[config.mk]
export PLATFORM = asap7
export DESIGN_NAME = qdec_ctx_arbiter
export DESIGN_NICKNAME = d
export VERILOG_FILES = /design/src/rtl/qdec_cabac_pkg.sv /design/src/rtl/qdec_ctx_arbiter.sv
export SDC_FILE = /design/constraint.sdc
export NUM_CORES = 1
export LEC_CHECK = 0
export BUFFER_PORTS_ARGS = -buffer_cell BUFx4_ASAP7_75t_R
export CAP_MARGIN = 40
export CORE_MARGIN = 1
export CORE_UTILIZATION = 46
export CORNER = BC
export CTS_CLUSTER_DIAMETER = 15
export CTS_CLUSTER_SIZE = 16
export DETAILED_ROUTE_END_ITERATION = 8
export HOLD_SLACK_MARGIN = 15.0
export PLACE_DENSITY = 0.85
export SETUP_SLACK_MARGIN = 10.0
export SLEW_MARGIN = 10
export SYNTH_ARGS = -nofsm -noshare
export SYNTH_HDL_FRONTEND = slang
export SYNTH_SLANG_ARGS = --single-unit
export TNS_END_PERCENT = 50
[constraint.sdc]
# times in ps, capacitances in fF
create_clock -name clk -period 265 [get_ports clk]
set_input_delay 13.25 -clock clk [delete_from_list [all_inputs] [get_ports clk]]
set_output_delay 13.25 -clock clk [all_outputs]
set_load 0.5 [all_outputs]
[src/rtl/qdec_cabac_pkg.sv]
// Shared CABAC context constants and the context arbiter state encoding.
package qdec_cabac_pkg;

    localparam int CTX_ADDR_W = 10;
    localparam int CTX_DATA_W = 8;
    localparam int NUM_CTX    = 1024;

    typedef enum logic [1:0] {
        IDLE = 2'd0,
        INIT = 2'd1,
        DONE = 2'd2,
        RUN  = 2'd3
    } ctx_arb_state_e;

endpackage

[src/rtl/qdec_ctx_arbiter.sv]
// Owner of the single-port context RAM: runs the slice-start init walk,
// then arbitrates decoder reads against post-bin updates, forwarding
// same-address update data so a read never returns a stale state.
module qdec_ctx_arbiter #(
    parameter int ADDR_W  = qdec_cabac_pkg::CTX_ADDR_W,
    parameter int DATA_W  = qdec_cabac_pkg::CTX_DATA_W,
    parameter int NUM_CTX = qdec_cabac_pkg::NUM_CTX,
    parameter int STALL_W = 16
) (
    input  logic               clk,
    input  logic               rst,
    input  logic               init_start,
    input  logic [DATA_W-1:0]  init_wdata,
    input  logic               init_wvld,
    output logic               init_wrdy,
    output logic [ADDR_W-1:0]  init_idx,
    output logic               init_done,
    output logic               busy,
    input  logic [ADDR_W-1:0]  rd_addr,
    input  logic               rd_vld,
    output logic               rd_rdy,
    output logic [DATA_W-1:0]  rd_data,
    output logic               rd_data_vld,
    input  logic [ADDR_W-1:0]  upd_addr,
    input  logic [DATA_W-1:0]  upd_data,
    input  logic               upd_vld,
    output logic               upd_rdy,
    output logic [ADDR_W-1:0]  ctx_addr,
    output logic [DATA_W-1:0]  ctx_wdata,
    input  logic [DATA_W-1:0]  ctx_rdata,
    output logic               ctx_we,
    output logic               ctx_en,
    output logic [STALL_W-1:0] stall_cnt
);
    import qdec_cabac_pkg::*;

    ctx_arb_state_e     state;
    logic [ADDR_W-1:0]  initIdx;
    logic [STALL_W-1:0] stallCnt;
    logic               rdDataVld;
    logic               bypSel;
    logic [DATA_W-1:0]  bypData;
    logic [DATA_W-1:0]  heldData;
    logic [DATA_W-1:0]  rdMux;
    logic               initAcc;
    logic               updAcc;
    logic               rdAcc;
    logic               lastIdx;
    logic               stallInc;

    // Accept decisions: init_start pre-empts everything; in RUN an update
    // wins the RAM port and only a same-address read may ride along on it.
    always_comb begin
        initAcc = 1'b0;
        updAcc  = 1'b0;
        rdAcc   = 1'b0;
        if (!init_start) begin
            case (state)
                INIT:    initAcc = init_wvld;
                RUN: begin
                    updAcc = upd_vld;
                    rdAcc  = rd_vld && (!upd_vld || rd_addr == upd_addr);
                end
                default: ;
            endcase
        end
    end

    assign lastIdx  = (initIdx == ADDR_W'(NUM_CTX - 1));
    assign stallInc = (state == RUN) && rd_vld && !rdAcc && (stallCnt != '1);

    assign init_wrdy = initAcc;
    assign init_idx  = initIdx;
    assign init_done = (state == DONE);
    assign busy      = (state == INIT) || (state == DONE);
    assign rd_rdy    = rdAcc;
    assign upd_rdy   = updAcc;
    assign stall_cnt = stallCnt;

    // A bypassed read costs no RAM cycle: the update write owns the port.
    assign ctx_we    = initAcc || updAcc;
    assign ctx_en    = ctx_we || rdAcc;
    assign ctx_addr  = initAcc ? initIdx : updAcc ? upd_addr : rdAcc ? rd_addr : '0;
    assign ctx_wdata = initAcc ? init_wdata : updAcc ? upd_data : '0;

    assign rdMux       = bypSel ? bypData : ctx_rdata;
    assign rd_data     = rdDataVld ? rdMux : heldData;
    assign rd_data_vld = rdDataVld;

    // Control FSM and init address walk.
    always_ff @(posedge clk or posedge rst) begin
        if (rst) begin
            state   <= IDLE;
            initIdx <= '0;
        end else if (init_start) begin
            state   <= INIT;
            initIdx <= '0;
        end else begin
            case (state)
                INIT: if (initAcc) begin
                    initIdx <= initIdx + 1'b1;
                    if (lastIdx) state <= DONE;
                end
                DONE: begin
                    state   <= RUN;
                    initIdx <= '0;
                end
                default: ;
            endcase
        end
    end

    // Read return path: registered valid, bypass select/data, and a hold
    // register so rd_data stays put while the RAM output wanders.
    always_ff @(posedge clk or posedge rst) begin
        if (rst) begin
            rdDataVld <= 1'b0;
            bypSel    <= 1'b0;
            bypData   <= '0;
            heldData  <= '0;
        end else begin
            rdDataVld <= rdAcc;
            if (rdAcc)          bypSel   <= updAcc;
            if (rdAcc && updAcc) bypData <= upd_data;
            if (rdDataVld)      heldData <= rdMux;
        end
    end

    // Saturating count of RUN cycles where a read was held off.
    always_ff @(posedge clk or posedge rst) begin
        if (rst)           stallCnt <= '0;
        else if (stallInc) stallCnt <= stallCnt + 1'b1;
    end

endmodule
# Yosys cells after proc, flatten, opt, wreduce, memory -nomap -nowiden
# Index checks and enable logic that the tools add are counted.
[totals]
ff_bits = 46
input_bits = 50
out_inout_bits = 60
elab_cells = 51
[op_classes]
n_addsub = 2
eq_ne = 8
n_mux = 20
reduce_logical = 14
[op_table]
columns = ["op", "count"]
rows = [
  ["$mux W10", 5],
  ["$mux W8", 4],
  ["$pmux W10 S2", 1],
  ["$add A16 B1 Y16 const B", 1],
  ["$ne A16 B16 Y1 const B", 1],
  ["$add A10 B1 Y10 const B", 1],
  ["$eq A10 B10 Y1", 1],
  ["$eq A10 B10 Y1 const B", 1],
  ["$mux W1", 6],
  ["$mux W2", 3],
  ["$ne A3 B3 Y1 const B", 2],
  ["$logic_and A1 B1 Y1", 5],
  ["$eq A2 B2 Y1 const B", 2],
  ["$logic_or A1 B1 Y1", 4],
  ["$pmux W2 S2", 1],
  ["$reduce_and A3 Y1", 1],
  ["$reduce_bool A3 Y1", 1],
  ["$eq A2 B1 Y1 const B", 1],
  ["$logic_not A1 Y1", 2],
  ["$reduce_and A2 Y1", 1],
]

# Logic depth before layout (Yosys ltp)
# Gate-level depths: netlist (run 1).
[depth]
word_depth = 8
depth_mapped = 8

# Worst setup path after synthesis (run 1)
# Ideal clock, no wire load.
[synth_path]
kind = "reg-to-reg"
start = "register stallCnt[1] (netlist: stall_cnt[1])"
end = "register stallCnt[3] (netlist: stall_cnt[3])"
arrival_ps = 243.2
required_ps = 249.8
setup_slack_ps = 6.6
path_stages_with_launch = 9
synth_period_minus_slack_ps = 258.4
path_cell_list = "DFFASRHQNx1 > OR5x1 > OR4x2 > BUFx6f > OR4x2 > NAND3x2 > BUFx6f > OR4x2 > XNOR2x1"
[synth_via]
elab_chain_cells = 2
[synth_rtl]
columns = ["element", "line", "rtl"]
rows = [
  ["from (decl)", "qdec_ctx_arbiter.sv:39", "logic [STALL_W-1:0] stallCnt;"],
  ["from (signal assigned)", "qdec_ctx_arbiter.sv:132", "else if (stallInc) stallCnt <= stallCnt + 1'b1;"],
  ["parallel branches: the longest is 2 deep, another holds $add A16 B1 Y16", "n/a", ""],
]
# Parallel ways; which one is timed is not known.
# A chain may end at the register's enable or synchronous reset.

# Worst setup path in the final report (run 1)
[layout_path]
start = "register stallCnt[3] (netlist: stall_cnt[3])"
end = "register stallCnt[0] (netlist: stall_cnt[0])"
[layout_via]
elab_chain_cells = 2
[layout_rtl]
columns = ["element", "line", "rtl"]
rows = [
  ["$ne A16 B16 Y1", "qdec_ctx_arbiter.sv:70", "assign stallInc = (state == RUN) && rd_vld && !rdAcc && (stallCnt != '1);"],
  ["$logic_and A1 B1 Y1", "qdec_ctx_arbiter.sv:70", ""],
]
# Every way passes these cells.

==> results by stage, run 1 <==
Synthesis:
- The portion of the post-synthesis area used by sequential elements is 44.9%.
- The count of different cell masters after synthesis is 30.
- The number of warnings reported in the yosys synthesis log is 1.
- A synthesized cell averages 0.153 um2.
- The netlist area before placement is 38.8 um2.
- The most used flip-flop cell after synthesis is DFFASRHQNx1.
- The async set-or-reset flop fraction in the synthesized netlist is 100%.
- Counting flops and latches in the post-synthesis netlist gives 46.
- The area share of the largest cell type after synthesis is 44.9%.
- Synthesis handed over a netlist of 254 instances.
- The synthesized design spends more area on one cell type than any other, namely DFFASRHQNx1.
- Ranked by total cell area, the synthesized netlist is headed by DFFASRHQNx1 (45%), NAND2x1 (4.7%), XOR2x2 (4.5%).

Clocking:
- The clock drives 46 sinks.
- The tree is rooted in a BUFx2.
- The clock latency on the worst-skew pair is 42 ps.
- The H-tree was split into 2 levels.
- The TritonCTS clock tree is built.
- In this run, CTS created clock tree buffers numbering 5.
- The post-CTS clock slew at the launch and capture registers of the worst setup and hold paths is 34 ps.
- The number of buffers on the longest clock path is 2.
- The number of gates resized after CTS was 0.

Floorplan:
- The total number of placement rows is 33.
- The starting density of the core is 47.7%.
- The total die area is 125 um2.
- The die outline width is 11.2 um.
- In this run the count of I/O pins placed on the die edge is 110.
- The die is 11.2 um tall.
- The area inside the core boundary is 81.3 um2.

Layout:
- The post-layout instance area is 58.1 um2.
- The post-route core utilization is 71.5%.
- The number of fillers in the final layout is 418.
- The share of layout cells above drive strength 1 is 53.2%.
- The total number of nets in the final design is 513.
- The count of inserted antenna diode cells is 0.
- The area growth from synthesis to layout is 49.7%.

Critical path:
- The worst setup path is captured at a flop.
- The type of the setup path with the least slack is reg2reg.
- The type of element launching the critical path is a flop.
- The required time reported for the critical path endpoint is 297 ps.
- The biggest fanout along the worst timing path is 6.
- At the worst endpoint, the arrival time is 280 ps.

STA:
- The routed design could run at a clock period as short as 247 ps.
- The achievable clock frequency is 4040 MHz.
- The worst slew slack as a fraction of its limit is 64.1%.
- In the post-route analysis, the smallest setup slack over all paths is 17.6 ps.
- The number of failing hold endpoints at the final stage is 0.
- Setup violations remaining at the end of the flow were counted as 0.
- The total count of max-transition violations in the final report is 0.
- The worst clock skew is 4.28 ps.
- The period utilization is 93.4%.
- At the pin with the least slew margin, the transition time is 115 ps.
- Setup repair after global routing left no endpoint under its margin.
- The accumulated negative setup slack is 0 ps.

Drt:
- The antenna violation net count after detailed routing is 0.
- The routed length per placed instance is 1.78 um.
- In the routed design, unresolved DRC markers number 0.
- The number of vias per cell after detailed routing is 6.32.
- After detailed routing, the total wire length is 942 um.
- For this run, the detailed router's first-pass iteration total came to 4.
- The final route contains 3350 vias.
- The detailed router finished its first iteration with 98 violations.

Global route:
- The number of global-route vias before repair is 3254.
- Global routing consumed, on the M4 layer, 4.68% of the routing resources.
- The global routing stage identified its most utilized layer as M3.
- For this run, global-route usage on M2 was measured as 18.0%.
- Summed over all layers, the global routing overflow is 0.
- Global routing used 9.09% of the available tracks.
- Entering global routing, the biggest net connects 47 pins.
- The wire length of the first global-routing pass is 1.48 mm.
- The global-route track usage on M3 is 19.1%.

Place:
- The standard cell area after detailed placement is 53.5 um2.
- Prior to clock tree synthesis, the placed netlist has a worst setup slack of 14.9 ps.
- The half-perimeter wire length after placement is 713 um.
- The number of buffer cells added on primary ports is 109.
- The congestion estimate from routability-driven global placement came to 0.556.

Hold path:
- The type of the tightest min-delay check is in2async.

Pwr:
- The overall power is 407 uW.
- The areal power density over the cells is 7000 mW/mm2.
- The maximum vdd drop is 0.00277 V.
- The leakage power is 0.0384 uW.

Flow run:
- The number of max-cap violations is 0.

Outcome:
- The flow ran to the end, and the final reports show no timing, DRC or antenna violations.
-- layer usage --
layer / wire, um / share of wire, % / up-vias
M1: - / - / 1247
M6: 0 / 0 / 0
M5: 45 / 4.8 / 0
M3: 478 / 51 / 249
M2: 291 / 31 / 1790
M7: 0 / 0 / -
M4: 126 / 13 / 64
-- cell families after synthesis --
group	share of synthesized area [%]
XOR/XNOR	11.0
AND/OR/NAND/NOR	19.7
flip-flops	44.9
other	0.113
buffers and inverters	6.76
AO/OA/AOI/OAI	17.5
-- layout make-up --
class,count,area (um2),area share [%]
Inverter,35,1.53,2.63
Tie cell,46,2.01,3.46
Clock inverter,3,0.248,0.427
Tap cell,66,1.92,3.31
Multi-Input combinational cell,160,18.9,32.5
Sequential cell,46,17.4,30.0
Timing Repair Buffer,169,15.7,27.1
Clock buffer,5,0.365,0.627
-- final timing paths --
kind	depth (start not counted)	end	slack, ps	startpoint
setup / recovery	6	stall_cnt[0]	18	stall_cnt[3]
hold / removal	4	heldData[6]	13	rst
setup reg to reg	6	stall_cnt[0]	18	stall_cnt[3]
hold reg to reg	1	heldData[0]	37	heldData[0]
max in group asynchronous	4	stall_cnt[15]	218	rst
min in group clk	5	init_idx[2]	18	init_wvld
-- stage by stage --
| step | hold slack [ps] | instances |
|---|---|---|
| after floorplan | 18.1 | 299 |
| after global placement | 35.5 | 470 |
| after detailed placement | 35.6 | 470 |
| after CTS | 16.8 | 525 |
| after global routing | 15.9 | 530 |
| final | 13.2 | 530 |
-- flip-flops by register name, indices dropped and copies added (netlist names) --
| name | count |
|---|---|
| bypData | 8 |
| state | 2 |
| rd_data_vld | 1 |
| init_idx | 10 |
| heldData | 8 |
| bypSel | 1 |
| stall_cnt | 16 |
-- synthesized netlist by cell type (9+ instances only) --
| cell type | number |
|---|---|
| DFFASRHQNx1 | 46 |
| INVx1 | 35 |
| NAND2x1 | 21 |
| BUFx2 | 11 |
| XOR2x2 | 11 |
| AND2x2 | 10 |
| AO222x2 | 9 |
| AO32x1 | 9 |
| OA21x2 | 9 |
| OAI21x1 | 9 |
| OR3x1 | 9 |
| XNOR2x2 | 9 |
-- power by group --
part	switching [uW]	internal [uW]	leakage [uW]
registers	2.71	187	0.00531
logic	36.1	56.0	0.0327
clock network	91.5	33.5	0.000397
-- what timing repair did --
action                                  in CTS  in global routing
hold buffers                                45                  0
endpoints found under the hold margin       70                  0
endpoints found under the setup margin       1                 19
gates cloned                                 0                  1
setup buffers                                2                  4
pin swaps                                    1                  1
-- cells in the final DEF, fill, tap and decap left out, types with 8 or more instances in the layout --
cell type,n
AND2x2,10
NAND2x1,21
AOI21x1,8
TIEHIx1,46
XOR2x2,11
BUFx3,15
AO222x2,9
AO32x1,9
INVx1,35
OA21x2,9
DFFASRHQNx1,46
XNOR2x2,9
OR3x1,9
BUFx2,50
OAI21x1,9
AND3x1,8
BUFx4,109
OA211x2,8
-- worst max-delay path, stage by stage, from the launching register on --
cell,delay [ps]
DFFASRHQNx1,50
OR5x1,44
OR4x2,35
OR4x2,39
NAND3x1,27
BUFx3,21
XNOR2x2,20
Power figures use the tool's default switching activity.
==> run 2, diff against run 1 <==
Settings changed: CORE_ASPECT_RATIO set to 0.7, CORE_UTILIZATION 46 to 45, MAX_ROUTING_LAYER set to M5, PLACE_DENSITY 0.85 to 0.84.
==> results by stage, run 2 (same netlist as run 1, synthesis figures left out) <==
Pwr:
- The leakage power was 0.0390 uW (+1.6%).
- The areal power density over the cells is 7490 mW/mm2 (+7.1%).
- The maximum vdd drop is 0.00457 V (+65%).

Critical path:
- The critical path's slowest cell is DFFASRHQNx1.
- STA classifies the critical path startpoint as a flop.
- The critical path is of the reg2reg type.
- The biggest fanout along the worst timing path is 7 (+1).
- The endpoint arrival time on the critical path is 279 ps (about the same).
- STA classifies the critical path endpoint as a flop.
- The required time reported for the critical path endpoint is 296 ps (about the same).
- The delay of the slowest cell on the worst path came to 50 ps (about the same).
- The most numerous cell type found on the critical path is OR4x2.
- The signal on the critical path passes through OR5x1 -> OR4x2 -> OR4x2 -> NAND3x1 -> OR4x2 -> XNOR2x1.

Floorplan:
- The total die area came to 128 um2 (+2.3%).
- The vertical extent of the die was 9.77 um (-13%).
- The total number of placement rows is 28 (-15%).
- The starting density of the core is 46.4% (-1.4 points).
- The number of top-level pins is 110 (unchanged).
- The die outline width is 13.1 um (+17%).
- The area inside the core boundary is 83.7 um2 (+2.9%).

Clocking:
- CTS placed an instance of BUFx4 at the clock tree root.
- The number of CTS-inserted buffers is 5 (unchanged).
- The CTS sink count is 46 (unchanged).
- The count of cells resized by post-cts repair is 0 (unchanged).
- TritonCTS built the clock tree.
- The clock latency on the worst-skew pair is 43 ps (about the same).
- The number of buffers on the longest clock path is 2 (unchanged).
- The post-CTS clock slew at the launch and capture registers of the worst setup and hold paths is 20 ps (-13 ps).
- The number of levels in the clock H-tree is 2 (unchanged).

STA:
- Setup repair after global routing could not meet its margin everywhere.
- The minimum clock period after layout is 248 ps (+0.813 ps).
- The worst slew slack as a fraction of its limit is 63.0% (-1.1 points).
- The total of endpoints with negative setup slack in the final report came to 0 (unchanged).
- The period utilization is 93.7% (+0.31 points).
- The worst clock skew came to 3.02 ps (-1.27 ps).
- The achievable clock frequency was 4030 MHz (-0.33%).
- The transition time at the pin with the least slew margin is 118 ps (+3.38 ps).
- The accumulated negative setup slack is 0 ps (unchanged).
- The total count of max-transition violations in the final report is 0 (unchanged).
- The number of failing hold endpoints at the final stage is 0 (unchanged).

Drt:
- The routed length per placed instance is 1.94 um (+9.0%).
- The wire length reported by the detailed router is 1.01 mm (+7.5%).
- The violation count after the first detailed-routing iteration is 90 (-8.2%).
- The number of design rule violations left after detail routing is 0 (unchanged).
- The antenna violation net count after detailed routing is 0 (unchanged).
- The detailed-routing iteration count for the pre-antenna-repair pass is 3 (-1).
- The number of vias per cell after detailed routing is 6.51 (+2.9%).
- The via count is 3403 (+1.6%).

Layout:
- The multi-input gate area in the final layout is 18.9 um2 (unchanged).
- The sequential cell area in the final layout is 17.4 um2 (unchanged).
- In the layout the commonest cells are BUFx4 (114), DFFASRHQNx1 (46), TIEHIx1 (46), BUFx2 (46), INVx1 (35).
- The total number of nets in the final design is 516 (+0.58%).
- Relative to the synthesized area, the layout overhead comes to 50.3%.
- The flip-flop count of the largest register after layout is 16 (unchanged).
- The post-layout instance area is 58.3 um2 (+0.40%).
- The count of inserted antenna diode cells is 0 (unchanged).
- The number of fillers in the final layout is 431 (+3.1%).
- Leaving out fill and tap cells, the most frequent cell in the layout is BUFx4.
- The share of layout cells above drive strength 1 was 53.5% (+0.30 points).

Outcome:
- The run finished with clean final reports.

Global route:
- The overall track demand over capacity in global routing is 12.3% (+3.2 points).
- The pin count of the biggest net entering global routing is 47 (unchanged).
- The total congestion overflow after global routing is 0 (unchanged).
- The wire length of the first global-routing pass was 1.57 mm (+5.9%).
- The number of global-route vias before repair is 3224 (-0.92%).

Place:
- The half-perimeter wire length after placement is 764 um (+7.2%).
- The standard cell area after detailed placement was 53.6 um2 (+0.22%).
- The number of buffer cells added on primary ports is 109 (unchanged).
- The global placer's final weighted congestion is 0.557 (+0.31%).

Flow run:
- The number of max-cap violations was 0 (unchanged).

Hold path:
- The type of the tightest min-delay check is in2reg.
[run 2: what timing repair did]
action	4_1_cts	5_1_grt
hold endpoints to repair	71	1
setup endpoints to repair	0	4
hold buffers	45	1
setup buffers	0	4
[run 2: worst max-delay path: cells and delay by family (launching register included)]
family           cells  cell delay, ps
XOR/XNOR             1              15
AND/OR/NAND/NOR      5             170
flip-flops           1              50
[run 2: final cells by class]
class | instances | share of cell area, %
multi-input combinational | 160 | 32.3
sequential | 46 | 29.9
timing repair buffer | 172 | 27.5
tie | 46 | 3.45
tap | 56 | 2.80
inverter | 35 | 2.62
clock buffer | 6 | 1.17
clock inverter | 2 | 0.250
[run 2: worst paths after layout]
| path | cells past startpoint | endpoint | from | slack (ps) |
|---|---|---|---|---|
| worst min register to register | 1 | heldData[4] | heldData[4] | 37 |
| min in group asynchronous | 5 | heldData[1] | rst | 23 |
| worst max-delay path | 6 | stall_cnt[7] | stall_cnt[2] | 17 |
| worst min-delay path | 4 | rd_data_vld | init_start | 17 |
| worst max register to register | 6 | stall_cnt[7] | stall_cnt[2] | 17 |
| max in group asynchronous | 5 | init_idx[3] | rst | 209 |
[run 2: per-stage QoR]
stage / cells / power [uW] / utilization, % / setup WS [ps] / hold slack, ps
CTS: 517 / 438 / 69.0 / 13.6 / 16.4
floorplan: 299 / 232 / - / 7.03 / 18.1
detailed placement: 464 / 276 / 64.1 / 15.5 / 35.7
global placement: 464 / 276 / 64.1 / 19.6 / 35.5
global route: 523 / 449 / 69.7 / 8.40 / 16.5
finish: 523 / 437 / 69.7 / 16.8 / 17.1
[run 2: routing by layer]
metal / vias to the layer above / wire [um] / GRT usage [%] / part of all wire (%)
M6: 0 / 0 / - / 0
M5: 0 / 69 / 3.65 / 6.8
M4: 77 / 129 / 3.08 / 13
M3: 288 / 473 / 18.5 / 47
M1: 1252 / - / - / -
M2: 1786 / 340 / 21.1 / 34
M7: - / 0 / - / 0
[run 2: power breakdown]
part / switching, uW / leakage, uW / total (uW) / internal, uW
Sequential: 2.70 / 0.00531 / 189 / 187
Clock: 87.1 / 0.000631 / 154 / 66.5
Combinational: 36.9 / 0.0331 / 94.1 / 57.1
Total: 127 / 0.0390 / 437 / 310
==> run 3, diff against run 2 <==
Settings changed: BUFFER_PORTS_ARGS -buffer_cell BUFx4_ASAP7_75t_R to -buffer_cell BUFx3_ASAP7_75t_R.
==> results by stage, run 3 (same netlist as run 1, synthesis figures left out) <==
STA:
- The total count of max-transition violations in the final report is 0 (unchanged).
- The worst slew slack as a fraction of its limit is 60.8% (-2.2 points).
- The worst clock skew was 2.61 ps (-0.403 ps).
- The minimum hold slack was 15.3 ps (-1.87 ps).
- The final critical-path setup slack is 13.1 ps (-3.70 ps).
- The minimum clock period after layout is 252 ps (+3.70 ps).
- Setup repair after global routing could not meet its margin everywhere.
- The total of endpoints with negative setup slack in the final report is 0 (unchanged).
- The number of failing hold endpoints at the final stage is 0 (unchanged).
- The transition time at the pin with the least slew margin is 125 ps (+7.07 ps).
- The achievable clock frequency is 3970 MHz (-1.5%).
- The accumulated negative setup slack is 0 ps (unchanged).
- The period utilization is 95.1% (+1.4 points).

Layout:
- The total number of nets in the final design came to 516 (unchanged).
- The flip-flop count of the largest register after layout came to 16 (unchanged).
- The area growth from synthesis to layout is 45.8%.
- The post-route core utilization came to 67.6% (-2.1 points).
- The sequential cell area in the final layout is 17.4 um2 (unchanged).
- The top cell types in the final layout, fill and taps aside, are BUFx3 (122), BUFx2 (51), DFFASRHQNx1 (46), TIEHIx1 (46), INVx1 (35).
- The number of fillers in the final layout is 460 (+6.7%).
- The count of inserted antenna diode cells is 0 (unchanged).
- The multi-input gate area in the final layout came to 18.9 um2 (unchanged).
- The share of layout cells above drive strength 1 was 53.5% (unchanged).
- Leaving out fill and tap cells, the most frequent cell in the layout is BUFx3.

Floorplan:
- The die outline width is 13.1 um (unchanged).
- The area inside the core boundary is 83.7 um2 (unchanged).
- The vertical extent of the die is 9.77 um (unchanged).
- The starting density of the core was 46.4% (unchanged).
- The total die area was 128 um2 (unchanged).
- The number of top-level pins came to 110 (unchanged).
- The total number of placement rows came to 28 (unchanged).

Drt:
- The wire length reported by the detailed router came to 982 um (-3.1%).
- The violation count after the first detailed-routing iteration is 74 (-18%).
- The number of design rule violations left after detail routing is 0 (unchanged).
- The routed length per placed instance was 1.88 um (-3.1%).
- The sum of M3 wire segment lengths after detailed routing was 462 um (-2.3%).
- The detailed-routing iteration count for the pre-antenna-repair pass is 2 (-1).
- The number of vias per cell after detailed routing was 6.54 (+0.47%).
- The wire length on M4 is 108 um (-16%).
- The via count was 3419 (+0.47%).
- The antenna violation net count after detailed routing was 0 (unchanged).
- The M2 wire length came to 348 um (+2.4%).

Hold path:
- The min-delay analysis places its worst path in the category in2async.

Pwr:
- The internal cell power is 296 uW (-4.7%).
- The relative contribution of the clock network to total power was 33.3% (-1.8 points).
- The part of the total power dissipated in sequential elements is 45.4% (+2.1 points).
- The leakage power is 0.0375 uW (-4.1%).
- The combinational share of power is 21.3% (-0.2 points).
- The maximum vdd drop is 0.00430 V (-5.9%).
- The areal power density over the cells is 7380 mW/mm2 (-1.4%).
- The net switching fraction of the power is 29.2% (+0.20 points).
- The net switching power of the design is 122 uW (-3.7%).

Clocking:
- The number of CTS-inserted buffers is 5 (unchanged).
- The count of cells resized by post-cts repair is 0 (unchanged).
- The CTS sink count is 46 (unchanged).
- The number of buffers on the longest clock path is 2 (unchanged).
- The post-CTS clock slew at the launch and capture registers of the worst setup and hold paths is 19 ps (-2 ps).
- The number of levels in the clock H-tree was 2 (unchanged).
- The TritonCTS clock tree is built.
- CTS placed an instance of BUFx4 at the clock tree root.
- The clock latency on the worst-skew pair is 43 ps (about the same).

Critical path:
- The most critical setup path has its startpoint at stall_cnt[2].
- The startpoint of the most critical register-to-register path is stall_cnt[2].
- The type of the setup path with the least slack is reg2reg.
- The type of element launching the critical path is a flop.
- The endpoint arrival time on the critical path is 282 ps (+3 ps).
- The biggest fanout along the worst timing path is 7 (unchanged).
- STA classifies the critical path endpoint as a flop.
- The required time reported for the critical path endpoint was 295 ps (about the same).

Place:
- The number of buffer cells added on primary ports is 109 (unchanged).
- The worst-case setup slack after placement is 14.9 ps (-0.614 ps).
- The half-perimeter wire length after placement is 745 um (-2.5%).
- The global placer's final weighted congestion came to 0.562 (+0.77%).

Global route:
- The total congestion overflow after global routing is 0 (unchanged).
- The wire length of the first global-routing pass is 1.52 mm (-3.0%).
- The pin count of the biggest net entering global routing was 47 (unchanged).
- The overall track demand over capacity in global routing is 11.8% (-0.45 points).
- The number of global-route vias before repair is 3219 (-0.16%).

Outcome:
- The run finished with clean final reports.

Flow run:
- The number of max-cap violations is 0 (unchanged).
## run 3: cell types whose count changed in the layout (fill, tap and decap cells not counted), sizes merged
cell,before,now
INV,37,36
BUF,178,179
## run 3: cell type report
| class | count | share of cell area [%] |
|---|---|---|
| clock buffers | 7 | 1.16 |
| clock inverters | 1 | 0.129 |
| inverters | 35 | 2.70 |
| multi-input cells | 160 | 33.3 |
| flip-flops and latches | 46 | 30.8 |
| well taps | 56 | 2.89 |
| tie cells | 46 | 3.55 |
| repair buffers | 172 | 25.4 |
## run 3: critical path: stages, from the launching register on
cell	delay, ps
DFFASRHQNx1	52
OR5x1	44
OR4x2	35
OR4x2	38
NAND3x1	32
OR4x2	23
XNOR2x1	15
## run 3: power groups by stage
stage | Sequential, uW | Combinational [uW] | Clock, uW
final | 190 | 89.2 | 139
after global routing | 190 | 93.1 | 147
after CTS | 190 | 88.8 | 141
after detailed placement | 195 | 75.7 | 0
after global placement | 195 | 75.2 | 0
after floorplan | 195 | 37.0 | 0
## run 3: repair_timing
| action | CTS | global route |
|---|---|---|
| hold buffers | 49 | 0 |
| endpoints found under the hold margin | 75 | 0 |
| endpoints found under the setup margin | 0 | 5 |
| setup buffers | 0 | 3 |
## run 3: path summary, 6_finish.rpt
kind	endpoint	slack (ps)	cells past startpoint
min in group clk	bypData[2]	18	5
hold / removal	heldData[1]	15	5
hold reg to reg	heldData[6]	37	1
max in group asynchronous	stall_cnt[4]	211	5
setup / recovery	stall_cnt[7]	13	6
setup reg to reg	stall_cnt[7]	13	6
## run 3: stage by stage
step,total power (uW),instances,instance area (um2)
2_1_floorplan,232,299,40.8
6_report,418,523,56.6
3_5_place_dp,271,462,51.9
3_3_place_gp,271,462,51.9
5_1_grt,430,523,56.6
4_1_cts,419,519,56.2
## run 3: per-layer routing
layer	global-route usage [%]	vias to the layer above	share of wire, %
M1	-	1251	-
M2	20.8	1823	35
M3	17.5	266	47
M4	2.54	79	11
M5	3.97	0	6.3
M6	-	0	0
M7	-	-	0
